### src/rtl/fetch_queue.sv
// Instruction fetch queue: fetches sequentially from PC into a DEPTH-entry
// circular buffer of {pc, instr} and presents the head first-word-fall-through.
// Ports: CLK/nRST; cache side ihit/imemload/imemREN/imemaddr; control
//   redirect/redirect_addr/halt_in; consumer deq/valid/instr/instr_pc/npc;
//   status count/halted.
// Latency: a push on edge N is visible at the head on cycle N+1 if the queue was empty.
// Backpressure: no fetch request while the queue is full, halted or redirecting.
module fetch_queue #(
  parameter logic [31:0] PC_INIT = 32'h0000_0000,
  parameter int          DEPTH   = 4
) (
  input  logic                     CLK,
  input  logic                     nRST,
  input  logic                     ihit,
  input  logic [31:0]              imemload,
  output logic                     imemREN,
  output logic [31:0]              imemaddr,
  input  logic                     redirect,
  input  logic [31:0]              redirect_addr,
  input  logic                     halt_in,
  input  logic                     deq,
  output logic                     valid,
  output logic [31:0]              instr,
  output logic [31:0]              instr_pc,
  output logic [31:0]              npc,
  output logic [$clog2(DEPTH):0]   count,
  output logic                     halted
);

  localparam int AW = $clog2(DEPTH);
  localparam int CW = AW + 1;
  localparam logic [CW-1:0] FULL = CW'(DEPTH);

  typedef enum logic {RUN = 1'b0, HALT = 1'b1} state_t;

  state_t          state_q, state_d;
  logic [31:0]     pc_q, pc_d;
  logic [AW-1:0]   head_q, head_d;
  logic [AW-1:0]   tail_q, tail_d;
  logic [CW-1:0]   count_q, count_d;
  logic [63:0]     mem_q [DEPTH];

  logic push, pop;
  logic unused_addr_bits;

  // Word alignment drops the low address bits.
  assign unused_addr_bits = ^redirect_addr[1:0];

  // Request depends only on state, occupancy and redirect; deq never feeds it.
  assign imemREN = (state_q == RUN) && (count_q < FULL) && !redirect;
  assign push    = imemREN && ihit;
  assign pop     = deq && valid && !redirect;

  assign imemaddr = pc_q;
  assign valid    = (count_q != '0);
  assign count    = count_q;
  assign halted   = (state_q == HALT);
  assign instr    = valid ? mem_q[head_q][31:0]  : 32'h0;
  assign instr_pc = valid ? mem_q[head_q][63:32] : 32'h0;
  assign npc      = instr_pc + 32'd4;

  always_comb begin
    state_d = state_q;
    pc_d    = pc_q;
    head_d  = head_q;
    tail_d  = tail_q;
    count_d = count_q;
    if (redirect) begin
      // Flush: drop everything, including this cycle's hit/deq/halt_in.
      count_d = '0;
      head_d  = tail_q;
      pc_d    = {redirect_addr[31:2], 2'b00};
    end else begin
      if (push) begin
        tail_d = tail_q + AW'(1);
        pc_d   = pc_q + 32'd4;
      end
      if (pop) begin
        head_d = head_q + AW'(1);
      end
      case ({push, pop})
        2'b10:   count_d = count_q + CW'(1);
        2'b01:   count_d = count_q - CW'(1);
        default: count_d = count_q;
      endcase
      // The push in the same cycle still lands; requests stop from next cycle.
      if (state_q == RUN && halt_in) begin
        state_d = HALT;
      end
    end
  end

  always_ff @(posedge CLK or negedge nRST) begin
    if (!nRST) begin
      state_q <= RUN;
      pc_q    <= PC_INIT;
      head_q  <= '0;
      tail_q  <= '0;
      count_q <= '0;
    end else begin
      state_q <= state_d;
      pc_q    <= pc_d;
      head_q  <= head_d;
      tail_q  <= tail_d;
      count_q <= count_d;
    end
  end

  // Storage is not reset; outputs are masked while the queue is empty.
  always_ff @(posedge CLK) begin
    if (push) begin
      mem_q[tail_q] <= {pc_q, imemload};
    end
  end

endmodule

### config.mk
export PLATFORM = asap7
export DESIGN_NAME = fetch_queue
export DESIGN_NICKNAME = d
export VERILOG_FILES = /design/src/rtl/fetch_queue.sv
export SDC_FILE = /design/constraint.sdc
export NUM_CORES = 1
export LEC_CHECK = 0
export CORE_ASPECT_RATIO = 0.5
export CORE_UTILIZATION = 28
export CORNER = WC
export DETAILED_ROUTE_END_ITERATION = 6
export DONT_BUFFER_PORTS = 1
export GPL_ROUTABILITY_DRIVEN = 0
export PLACE_DENSITY = 0.51
export SYNTH_ARGS = -nofsm -noshare
export SYNTH_HDL_FRONTEND = slang
export SYNTH_SLANG_ARGS = --single-unit
### constraint.sdc
# times in ps, capacitances in fF
create_clock -name CLK -period 566 [get_ports CLK]
set_input_delay 56.6 -clock CLK [delete_from_list [all_inputs] [get_ports CLK]]
set_output_delay 56.6 -clock CLK [all_outputs]
set_load 1 [all_outputs]
==> flow_summary.json, run 1 <==
{
  "drt_iter0_drc": 362,
  "cts_tree": "done",
  "leakagePower_nw": 3393,
  "drv_cap": 0,
  "overflow": 0,
  "multi_input_area_sq_um": 108.9,
  "ctsRootBufferMaster": "BUFx8",
  "ys_types": 36,
  "arrival_ps": 644,
  "dp.cells": 1911,
  "initial_utilization": 0.2841,
  "crit_path_end_kind": "primary output",
  "design_area_sq_um": 251.2,
  "hold_violations": 0,
  "wl_per_cell_microns": 2.571,
  "max_slew_margin": 0.3497,
  "reg2reg_slack_ps": -11,
  "fin_ws_ps": -134.3,
  "syn_area_sq_um": 211.4,
  "reg2reg_to": "imemaddr[28]",
  "required_ps": 509,
  "setup.worst_path.end": "npc[28]",
  "dp_hpwl_microns": 3759,
  "fin_crit_ps": 700.3,
  "antennaDiodeCount": 0,
  "ys_warn_count": 1,
  "die_w_microns": 40.86,
  "die_h_microns": 21.43,
  "synth_cells": 1691,
  "syn2layout_area_growth_pct": 18.79,
  "cts.sinks": 286,
  "setup_viol": 63,
  "drive_gt1_frac": 0.4434,
  "ant_nets": 0,
  "dr.pass1.iters": 4,
  "ff2ff_path_depth": 7,
  "post-route-util": 0.3375,
  "ys_seq_area_frac": 0.4102,
  "vias_per_cell": 7.351,
  "hold_class": "primary input to flop",
  "ir_worst_vdd_mv": 2.182,
  "fin_crit_sh": 1.237,
  "htreeDepth": 1,
  "status": "finished, violations left",
  "routed_wl_microns": 5594,
  "grt_max_degree": 49,
  "clk_pin_slew_ps": 25,
  "placed_cell_area_sq_um": 221.1,
  "tightest_slew_ps": 208.1,
  "instances_no_fill": 2176,
  "clock_skew_ps": 13.80,
  "power_density_nw_per_um2": 5406,
  "cp_max_fo": 8,
  "grtUsageTotal": 0.07372,
  "synth_async_sr_flop_share": 0.1329,
  "syn_avg_cell_area_sq_um": 0.1250,
  "rsz0062_at_grt": "yes",
  "fmaxAchievable_mhz": 1428,
  "portBuffers": 0,
  "rows": 71,
  "slew_violations": 0,
  "core_sq_um": 744.3,
  "worstSetupStartpointType": "flop",
  "cts_buffers": 17,
  "cts_buffer_depth": 3,
  "crit_start": "head_q[0]",
  "nets": 2060,
  "insertion_delay_ps": 124,
  "seqCellArea_sq_um": 86.72,
  "grt_pass1_vias": 14120,
  "routed-via-count": 16000,
  "synth_seq_cells": 286,
  "crit-reg2reg-launch": "imemaddr[5]",
  "criticalPathCategory": "flop to primary output",
  "violations": "setup timing",
  "grt_pass1_wl_microns": 8127,
  "ys.flop_type": "DFFHQNx1",
  "n_fill_cell": 3624,
  "drc_errors": 0,
  "die_area_sq_um": 875.7,
  "ios": 204
}
-- what timing repair did --
| item | CTS | global route |
|---|---|---|
| setup endpoints to repair | 85 | 86 |
| hold endpoints to repair | 202 | 2 |
| setup buffers | 7 | 19 |
| hold buffers | 205 | 2 |
| pin swaps | 22 | 41 |
| cloned | 4 | 5 |
-- metal layers --
| metal | track usage | wire [microns] | vias to the layer above |
|---|---|---|---|
| M1 | - | - | 6150 |
| M2 | 0.1792 | 2411 | 8894 |
| M3 | 0.1493 | 2632 | 731 |
| M4 | 0.01418 | 336 | 216 |
| M5 | 0.01448 | 214 | 4 |
| M6 | 0 | 0 | 0 |
| M7 | 0 | 0 | - |
-- critical path: stages (launching register included) --
cell and delay, ps:
DFFASRHQNx1 100, BUFx3 45, BUFx12f 31, BUFx12f 27, AND2x4 28, AOI21x1 20
AND3x1 38, OA211x2 45, AND4x1 49, BUFx6f 34, AND4x1 57, OA21x2 40
-- flip-flops by register name, summed over array words and instances, names as in the netlist --
signal,count
count,3
halted,1
head_q,2
imemaddr,30
mem_q,248
tail_q,2
-- how the worst min path moves through the flow --
stage	start	end	slack, ps	cells past startpoint
CTS	imemload[12]	mem_q[2][12]	0.09	3
global placement	nRST	imemaddr[3]	30	0
global route	imemload[1]	mem_q[2][1]	0.5	3
detailed placement	nRST	imemaddr[3]	29	0
floorplan	nRST	count[0]	28	0
finish	redirect_addr[28]	imemaddr[28]	9	5
-- metrics by stage --
step | power, mW | hold WS [ps] | setup TNS [ps] | worst slack [ps]
2_1_floorplan | 0.8828 | 28.35 | -309.2 | -59.72
3_3_place_gp | 0.9348 | 29.51 | -106.9 | -22.05
3_5_place_dp | 0.9359 | 29.43 | -157.4 | -25.07
4_1_cts | 1.336 | 0.08549 | -3636 | -142.0
5_1_grt | 1.400 | 0.5500 | -5267 | -156.0
6_report | 1.358 | 9.212 | -3809 | -134.3
-- power breakdown --
group          switching (mW)  internal [mW]  leakage [nW]
clock                   0.166          0.187           140
combinational           0.201          0.227          2410
sequential             0.0298          0.543           847
-- synthesized netlist by cell type, drive strengths merged, types with 5 or more instances --
| library cell | instances | area share |
|---|---|---|
| NAND2 | 250 | 0.10 |
| AO21 | 186 | 0.077 |
| DFFHQN | 248 | 0.34 |
| NAND3 | 5 | 0.0038 |
| AO32 | 23 | 0.013 |
| AND2 | 99 | 0.041 |
| OR2 | 20 | 0.0083 |
| OR4 | 6 | 0.0029 |
| NOR2 | 79 | 0.033 |
| DFFASRHQN | 38 | 0.068 |
| BUF | 146 | 0.051 |
| OAI21 | 12 | 0.0066 |
| XNOR2 | 17 | 0.013 |
| INV | 167 | 0.035 |
| AO221 | 6 | 0.0041 |
| AOI21 | 10 | 0.0055 |
| OA211 | 119 | 0.066 |
| AND4 | 10 | 0.0048 |
| XOR2 | 5 | 0.0038 |
| AND3 | 24 | 0.0099 |
| OA21 | 174 | 0.084 |
| OR3 | 27 | 0.011 |
-- cells in the final DEF (no fill, tap or decap), types with 38 or more instances in the layout --
cell type    count
BUFx2          298
DFFHQNx1       248
NAND2x1        239
AO21x1         184
OA21x2         174
INVx1          160
OA211x2        119
AND2x2          92
NOR2x1          79
DFFASRHQNx1     38
TIEHIx1         38
-- area by class of cell --
cell class              count  area share
clock buffers              26     0.02583
clock inverters             2   0.0006385
inverters                 167     0.03024
multi-input cells        1090      0.4336
flip-flops and latches    286      0.3453
well taps                 178     0.02067
tie cells                  44    0.007662
repair buffers            383      0.1361
-- cells by family (layout without fill, tap and decap cells) --
group                    after synthesis  after routing  synth area share
XOR/XNOR                              22             22           0.01669
flip-flops                           286            286            0.4102
AO/OA/AOI/OAI                        540            540            0.2644
adder cells (fa/ha/maj)                1              1         0.0009654
other                                  2             44         0.0004137
AND/OR/NAND/NOR                      527            527            0.2222
buffers and inverters                313            578           0.08509
Power figures use the tool's default switching activity.
==> run 2: changes to the inputs <==
CORE_UTILIZATION = 30   (was 28)
PLACE_DENSITY = 0.52   (was 0.51)
clock period = 715 ps   (was 566 ps; I/O delays follow)
==> run 2 against run 1 <==
Effect of this change:
- the flow still finishes with violations (setup timing)
- power down 24%
- hold slack better by 0.95 ps
- clock power is 22% lower
- die area is 6.2% lower
- sequential share of layout area rose by 2.4 points
- wire length fell by 5.7%
- combinational power down 31%
- register-to-register slack improved by 62 ps
- first-iteration DRC count is 13% higher
- design area shrank 6.4%
- flip-flop and latch count is the same
- sequential power is 21% lower
- largest cell class unchanged
==> flow_summary.json, run 2 (synthesis results as in run 1) <==
{
  "status": "finished, violations left",
  "violations": "setup timing",
  "nets": 1912,
  "critPathBufInv": 3,
  "setup_viol": 5,
  "portBuffers": 0,
  "cts_tree": "done",
  "drive_gt1_frac": 0.3884,
  "dr.pass1.iters": 4,
  "post-route-util": 0.3368,
  "wl_m4_microns": 326,
  "placed_cell_area_sq_um": 211.6,
  "swShare": 0.2958,
  "dp_slack_ps": 42.69,
  "clk_pin_slew_ps": 24,
  "fin_ws_ps": -14.24,
  "path_cells": "BUFx6f -> BUFx12f -> NAND2x1 -> OA211x2 -> AO21x2 -> OA211x2 -> AND4x2 -> BUFx6f -> NAND3x1 -> XNOR2x2",
  "drv_cap": 0,
  "slew_violations": 0,
  "power_frac_seq": 0.443,
  "die_w_microns": 39.54,
  "fin_crit_sh": 1.020,
  "initial_utilization": 0.3028,
  "routed_wl_microns": 5274,
  "cts.sinks": 286,
  "dp_hpwl_microns": 3424,
  "routed-via-count": 15150,
  "highest_layer": "M5",
  "drc_errors": 0,
  "worstSetupStartpointType": "flop",
  "pwr-share-clk": 0.269,
  "criticalPathCategory": "flop to primary output",
  "hold_violations": 0,
  "rsz0062_at_grt": "yes",
  "p_int_mw": 0.7209,
  "ant_nets": 0,
  "max_slew_margin": 0.1784,
  "design_area_sq_um": 235.1,
  "die_area_sq_um": 821.4,
  "vias_per_cell": 7.487,
  "setup_tns_ps": -49.32,
  "crit_path_end_kind": "primary output",
  "combinationalPowerShare": 0.288,
  "grt_pass1_vias": 13540,
  "ios": 204,
  "required_ps": 644,
  "hold_class": "primary input to flop",
  "ir_worst_vdd_mv": 1.945,
  "final_cell_mix": "NAND2x1, DFFHQNx1, BUFx2",
  "m2_length_microns": 2285,
  "rows": 69,
  "ctsRootBufferMaster": "BUFx8",
  "insertion_delay_ps": 124,
  "grt_max_degree": 75,
  "largest_reg_flops": 248,
  "power.switching_mw": 0.3040,
  "fin_crit_ps": 729.2,
  "grt_pass1_wl_microns": 7791,
  "cts_buffers": 17,
  "antennaDiodeCount": 0,
  "core_sq_um": 698.2,
  "largest_register": "mem_q",
  "leakagePower_nw": 3016,
  "layout_commonest_cell": "NAND2x1",
  "path_delay_family": "compound AO/OA/AOI/OAI gates",
  "die_h_microns": 20.77,
  "wl_per_cell_microns": 2.606,
  "htreeDepth": 1,
  "tightest_slew_ps": 262.9,
  "clock_skew_ps": 13.30,
  "syn2layout_area_growth_pct": 11.20,
  "wl_m3_microns": 2440,
  "max_stage_delay_ps": 95,
  "overflow": 0,
  "power_density_nw_per_um2": 4372,
  "cp_max_fo": 20,
  "timing.critical_path.slowest_stage_cell": "DFFASRHQNx1",
  "drt_iter0_drc": 409,
  "arrival_ps": 658,
  "grtUsageTotal": 0.07480,
  "fmaxAchievable_mhz": 1371,
  "cts_buffer_depth": 3
}
## run 2: changes by cell type in the layout (fill, tap and decap cells not counted), moves of 4 or more
cell     delta
BUFx5       -5
INVx1       +4
NAND2x1    +11
BUFx12f     -7
BUFx2     -106
AND2x2      +6
NAND2x2    -11
BUFx3      -10
BUFx6f     -18
AND2x4      -6
## run 2: power groups by stage
| stage | clock, mW | sequential [mW] | combinational [mW] |
|---|---|---|---|
| 2_1_floorplan | 0 | 0.464 | 0.230 |
| 3_3_place_gp | 0 | 0.468 | 0.253 |
| 3_5_place_dp | 0 | 0.468 | 0.253 |
| 4_1_cts | 0.282 | 0.456 | 0.294 |
| 5_1_grt | 0.293 | 0.458 | 0.312 |
| 6_report | 0.276 | 0.456 | 0.296 |
## run 2: final cells by class
type / instances / area [sq um]
Clock buffer: 24 / 6.124
Clock inverter: 5 / 0.4228
Fill cell: 3404 / 463.1
Inverter: 167 / 7.480
Multi-Input combinational cell: 1090 / 107.4
Sequential cell: 286 / 86.72
Tap cell: 173 / 5.045
Tie cell: 44 / 1.925
Timing Repair Buffer: 233 / 19.84
Timing Repair inverter: 2 / 0.1166
## run 2: worst reg2reg max path, stage by stage (launching register included)
cell and delay [ps]:
DFFASRHQNx1 121, OR3x1 63, OR5x1 96, OR4x1 85, OR5x1 111, OR3x1 68
AO21x1 38, AO221x1 43, BUFx2 31
## run 2: per-layer routing
metal / GRT usage / vias to the layer above
M3: 0.1499 / 709
M7: 0 / -
M5: 0.01584 / 0
M1: - / 5858
M2: 0.1833 / 8377
M4: 0.01406 / 210
M6: 0 / 0
## run 2: path summary, 6_finish.rpt
check | startpoint | to | slack, ps | cells past startpoint
hold reg to reg | mem_q[1][48] | mem_q[1][48] | 96 | 2
setup reg to reg | imemaddr[10] | imemaddr[27] | 51 | 8
max in group asynchronous | nRST | imemaddr[27] | 645 | 4
hold / removal | redirect | head_q[1] | 10 | 3
setup / recovery | head_q[0] | npc[18] | -14 | 10
min in group asynchronous | nRST | imemaddr[3] | 12 | 4
## run 2: timing repair
item / CTS / global route
hold buffers: 166 / 0
setup endpoints to repair: 27 / 21
hold endpoints to repair: 202 / 0
gates cloned: 7 / 0
pin swaps: 14 / 18
setup buffers: 16 / 6
## run 2: through the flow
stage	hold WS, ps	power, mW	std cells
final	10.16	1.028	2024
after global placement	44.75	0.7203	1800
after global routing	3.691	1.063	2024
after CTS	0.2491	1.032	2018
after detailed placement	44.57	0.7210	1800
after floorplan	43.25	0.6936	1733
==> run 3: changes to the inputs <==
ABC_AREA = 1   (was not set)
CORE_UTILIZATION = 45   (was 30)
PLACE_DENSITY = 0.68   (was 0.52)
==> run 3 against run 2 <==
Effect of this change:
- the run now ends clean
- combinational power increased to 2.5 times the previous value
- die area decreased by 29%
- flip-flop and latch count unchanged
- synthesized area increased by 3.7%
- sequential power increased by 7.0%
- clock power increased by 1%
- wire length decreased by 8.0%
- first-iteration DRC count decreased by 33%
- fmax increased by 3.9%
- core utilization increased by 17 points
- critical endpoint is now npc[23]
- largest power group is now combinational logic
- highest routed layer unchanged
==> flow_summary.json, run 3 <==
{
  "routed_wl_microns": 4852,
  "reg2reg_to": "mem_q[1][4]",
  "synth_top_area_frac": 0.3297,
  "core_sq_um": 479.5,
  "final_cell_mix": "AO21x1, NOR2x1, DFFHQNx1",
  "drt_iter0_drc": 273,
  "rows": 57,
  "post-route-util": 0.5104,
  "largest_register": "mem_q",
  "setup_tns_ps": 0,
  "drive_gt1_frac": 0.2186,
  "setup_viol": 0,
  "crit_path_end_kind": "primary output",
  "p_int_mw": 0.9182,
  "dp_slack_ps": 29.12,
  "slew_violations": 0,
  "vias_per_cell": 7.344,
  "routed-via-count": 15030,
  "arrival_ps": 630,
  "fmaxAchievable_mhz": 1425,
  "ant_nets": 0,
  "nets": 1964,
  "cts_buffer_depth": 3,
  "setup.worst_path.end": "npc[23]",
  "grtUsageTotal": 0.09609,
  "placed_cell_area_sq_um": 218.5,
  "swShare": 0.3949,
  "wl_per_cell_microns": 2.371,
  "rsz0062_at_grt": "yes",
  "synth_area_leaders": "DFFHQNx1, AO21x1, NOR2x1, DFFASRHQNx1, AOI21x1",
  "drv_cap": 0,
  "worstSetupStartpointType": "flop",
  "tightest_slew_ps": 257.6,
  "synth_most_common_cell": "AO21x1",
  "dr.pass1.iters": 4,
  "antennaDiodeCount": 0,
  "crit-reg2reg-launch": "count[2]",
  "initial_utilization": 0.4574,
  "synth_async_sr_flop_share": 0.1329,
  "leakagePower_nw": 2740,
  "cts_buffers": 16,
  "cts_tree": "done",
  "insertion_delay_ps": 125,
  "cts.sinks": 286,
  "power_density_nw_per_um2": 6219,
  "dp.cells": 1814,
  "fin_crit_sh": 0.9814,
  "drc_errors": 0,
  "seqCellArea_sq_um": 86.72,
  "layout_commonest_cell": "AO21x1",
  "fin_crit_ps": 701.7,
  "ios": 204,
  "ys_warn_count": 1,
  "grt_pass1_wl_microns": 7235,
  "die_w_microns": 33.22,
  "yosysTopAreaCell": "DFFHQNx1",
  "power_frac_seq": 0.320,
  "grt_pass1_vias": 13540,
  "die_area_sq_um": 585.1,
  "clk_pin_slew_ps": 31,
  "max_slew_margin": 0.1951,
  "portBuffers": 0,
  "required_ps": 644,
  "instances_no_fill": 2046,
  "criticalPathCategory": "flop to primary output",
  "p_total_mw": 1.522,
  "syn_area_sq_um": 219.3,
  "cp_max_fo": 22,
  "multi_input_area_sq_um": 118.1,
  "n_fill_cell": 2467,
  "dp_hpwl_microns": 3059,
  "ys_top_cells_by_count": "AO21x1, NOR2x1, DFFHQNx1, INVx1",
  "largest_reg_flops": 248,
  "design_area_sq_um": 244.7,
  "hold_class": "primary input to flop",
  "synth_seq_cells": 286,
  "ys_types": 43,
  "fin_ws_ps": 13.27,
  "combinationalPowerShare": 0.495,
  "overflow": 0,
  "syn2layout_area_growth_pct": 11.59,
  "power.switching_mw": 0.6010,
  "reg2reg_slack_ps": 76,
  "clock_skew_ps": 15.18,
  "status": "finished, final reports clean",
  "ys_seq_area_frac": 0.3954,
  "ctsRootBufferMaster": "BUFx8",
  "grt_max_degree": 67,
  "crit_start": "head_q[0]",
  "ys.flop_type": "DFFHQNx1",
  "htreeDepth": 1,
  "hold_violations": 0,
  "die_h_microns": 17.61,
  "ff2ff_path_depth": 9,
  "hold_path.startpoint": "redirect_addr[21]",
  "whs_ps": 7.255,
  "syn_avg_cell_area_sq_um": 0.1283,
  "synth_cells": 1710,
  "pwr-share-clk": 0.184,
  "ir_worst_vdd_mv": 2.379
}
==> run 3: cell count changes in the layout (fill, tap and decap cells not counted), sizes merged, moves of 25 or more <==
cell,previous run,this run
OA211,119,0
OA21,174,3
NOR2,79,378
NAND2,250,89
AOI21,10,88
OR3,27,2
INV,174,115
OAI21,12,61
XOR2,5,30
AO21,186,423
AND2,99,36
==> run 3: logic make-up (layout without fill, tap and decap cells) <==
group	count (synthesis)	count (layout)	synth area share
AO/OA/AOI/OAI	613	613	0.2735
buffers and inverters	230	381	0.07253
XOR/XNOR	33	33	0.02420
flip-flops	286	286	0.3954
adder cells (fa/ha/maj)	1	1	0.0009307
AND/OR/NAND/NOR	545	545	0.2331
other	2	44	0.0003989
==> run 3: routing by layer <==
layer  track usage  wire length, microns
M6               0                     0
M5         0.01776                   169
M4         0.01907                   389
M2          0.2287                  1947
M3          0.1999                  2345
M7               0                     0
==> run 3: power by group through the flow <==
stage	sequential [mW]	combinational (mW)	clock, mW
after detailed placement	0.501	0.675	0
final	0.488	0.754	0.280
after global routing	0.490	0.798	0.294
after floorplan	0.497	0.606	0
after global placement	0.501	0.673	0
after CTS	0.487	0.726	0.285
==> run 3: area by class of cell <==
class | count | share of cell area
Timing Repair Buffer | 241 | 0.08763
Sequential cell | 286 | 0.3543
Tie cell | 44 | 0.007864
Inverter | 108 | 0.02079
Timing Repair inverter | 4 | 0.001549
Clock inverter | 3 | 0.0009532
Multi-Input combinational cell | 1192 | 0.4827
Tap cell | 143 | 0.01704
Clock buffer | 25 | 0.02711
==> run 3: repair_timing <==
| item | CTS | global route |
|---|---|---|
| hold endpoints to repair | 200 | 10 |
| setup buffers | 15 | 19 |
| setup endpoints to repair | 26 | 21 |
| pin swaps | 9 | 41 |
| cloned | 4 | 3 |
| hold buffers | 153 | 10 |
==> run 3: worst min path at each step <==
stage / endpoint / depth (start not counted)
after floorplan: count[0] / 0
final: imemaddr[21] / 3
after global placement: halted / 0
after CTS: imemaddr[19] / 4
after detailed placement: halted / 0
after global routing: imemaddr[29] / 3
==> run 3: worst max-delay path: stages (launching register included) <==
cell and delay [ps]:
DFFASRHQNx1 107, BUFx6f 45, INVx11 26, BUFx12f 38, AOI21x1 15, NAND2x1 21, AOI21x1 44, NAND2x2 43
NOR2x2 35, NAND2x2 28, INVx1 24, NAND2x2 24, XOR2x1 39
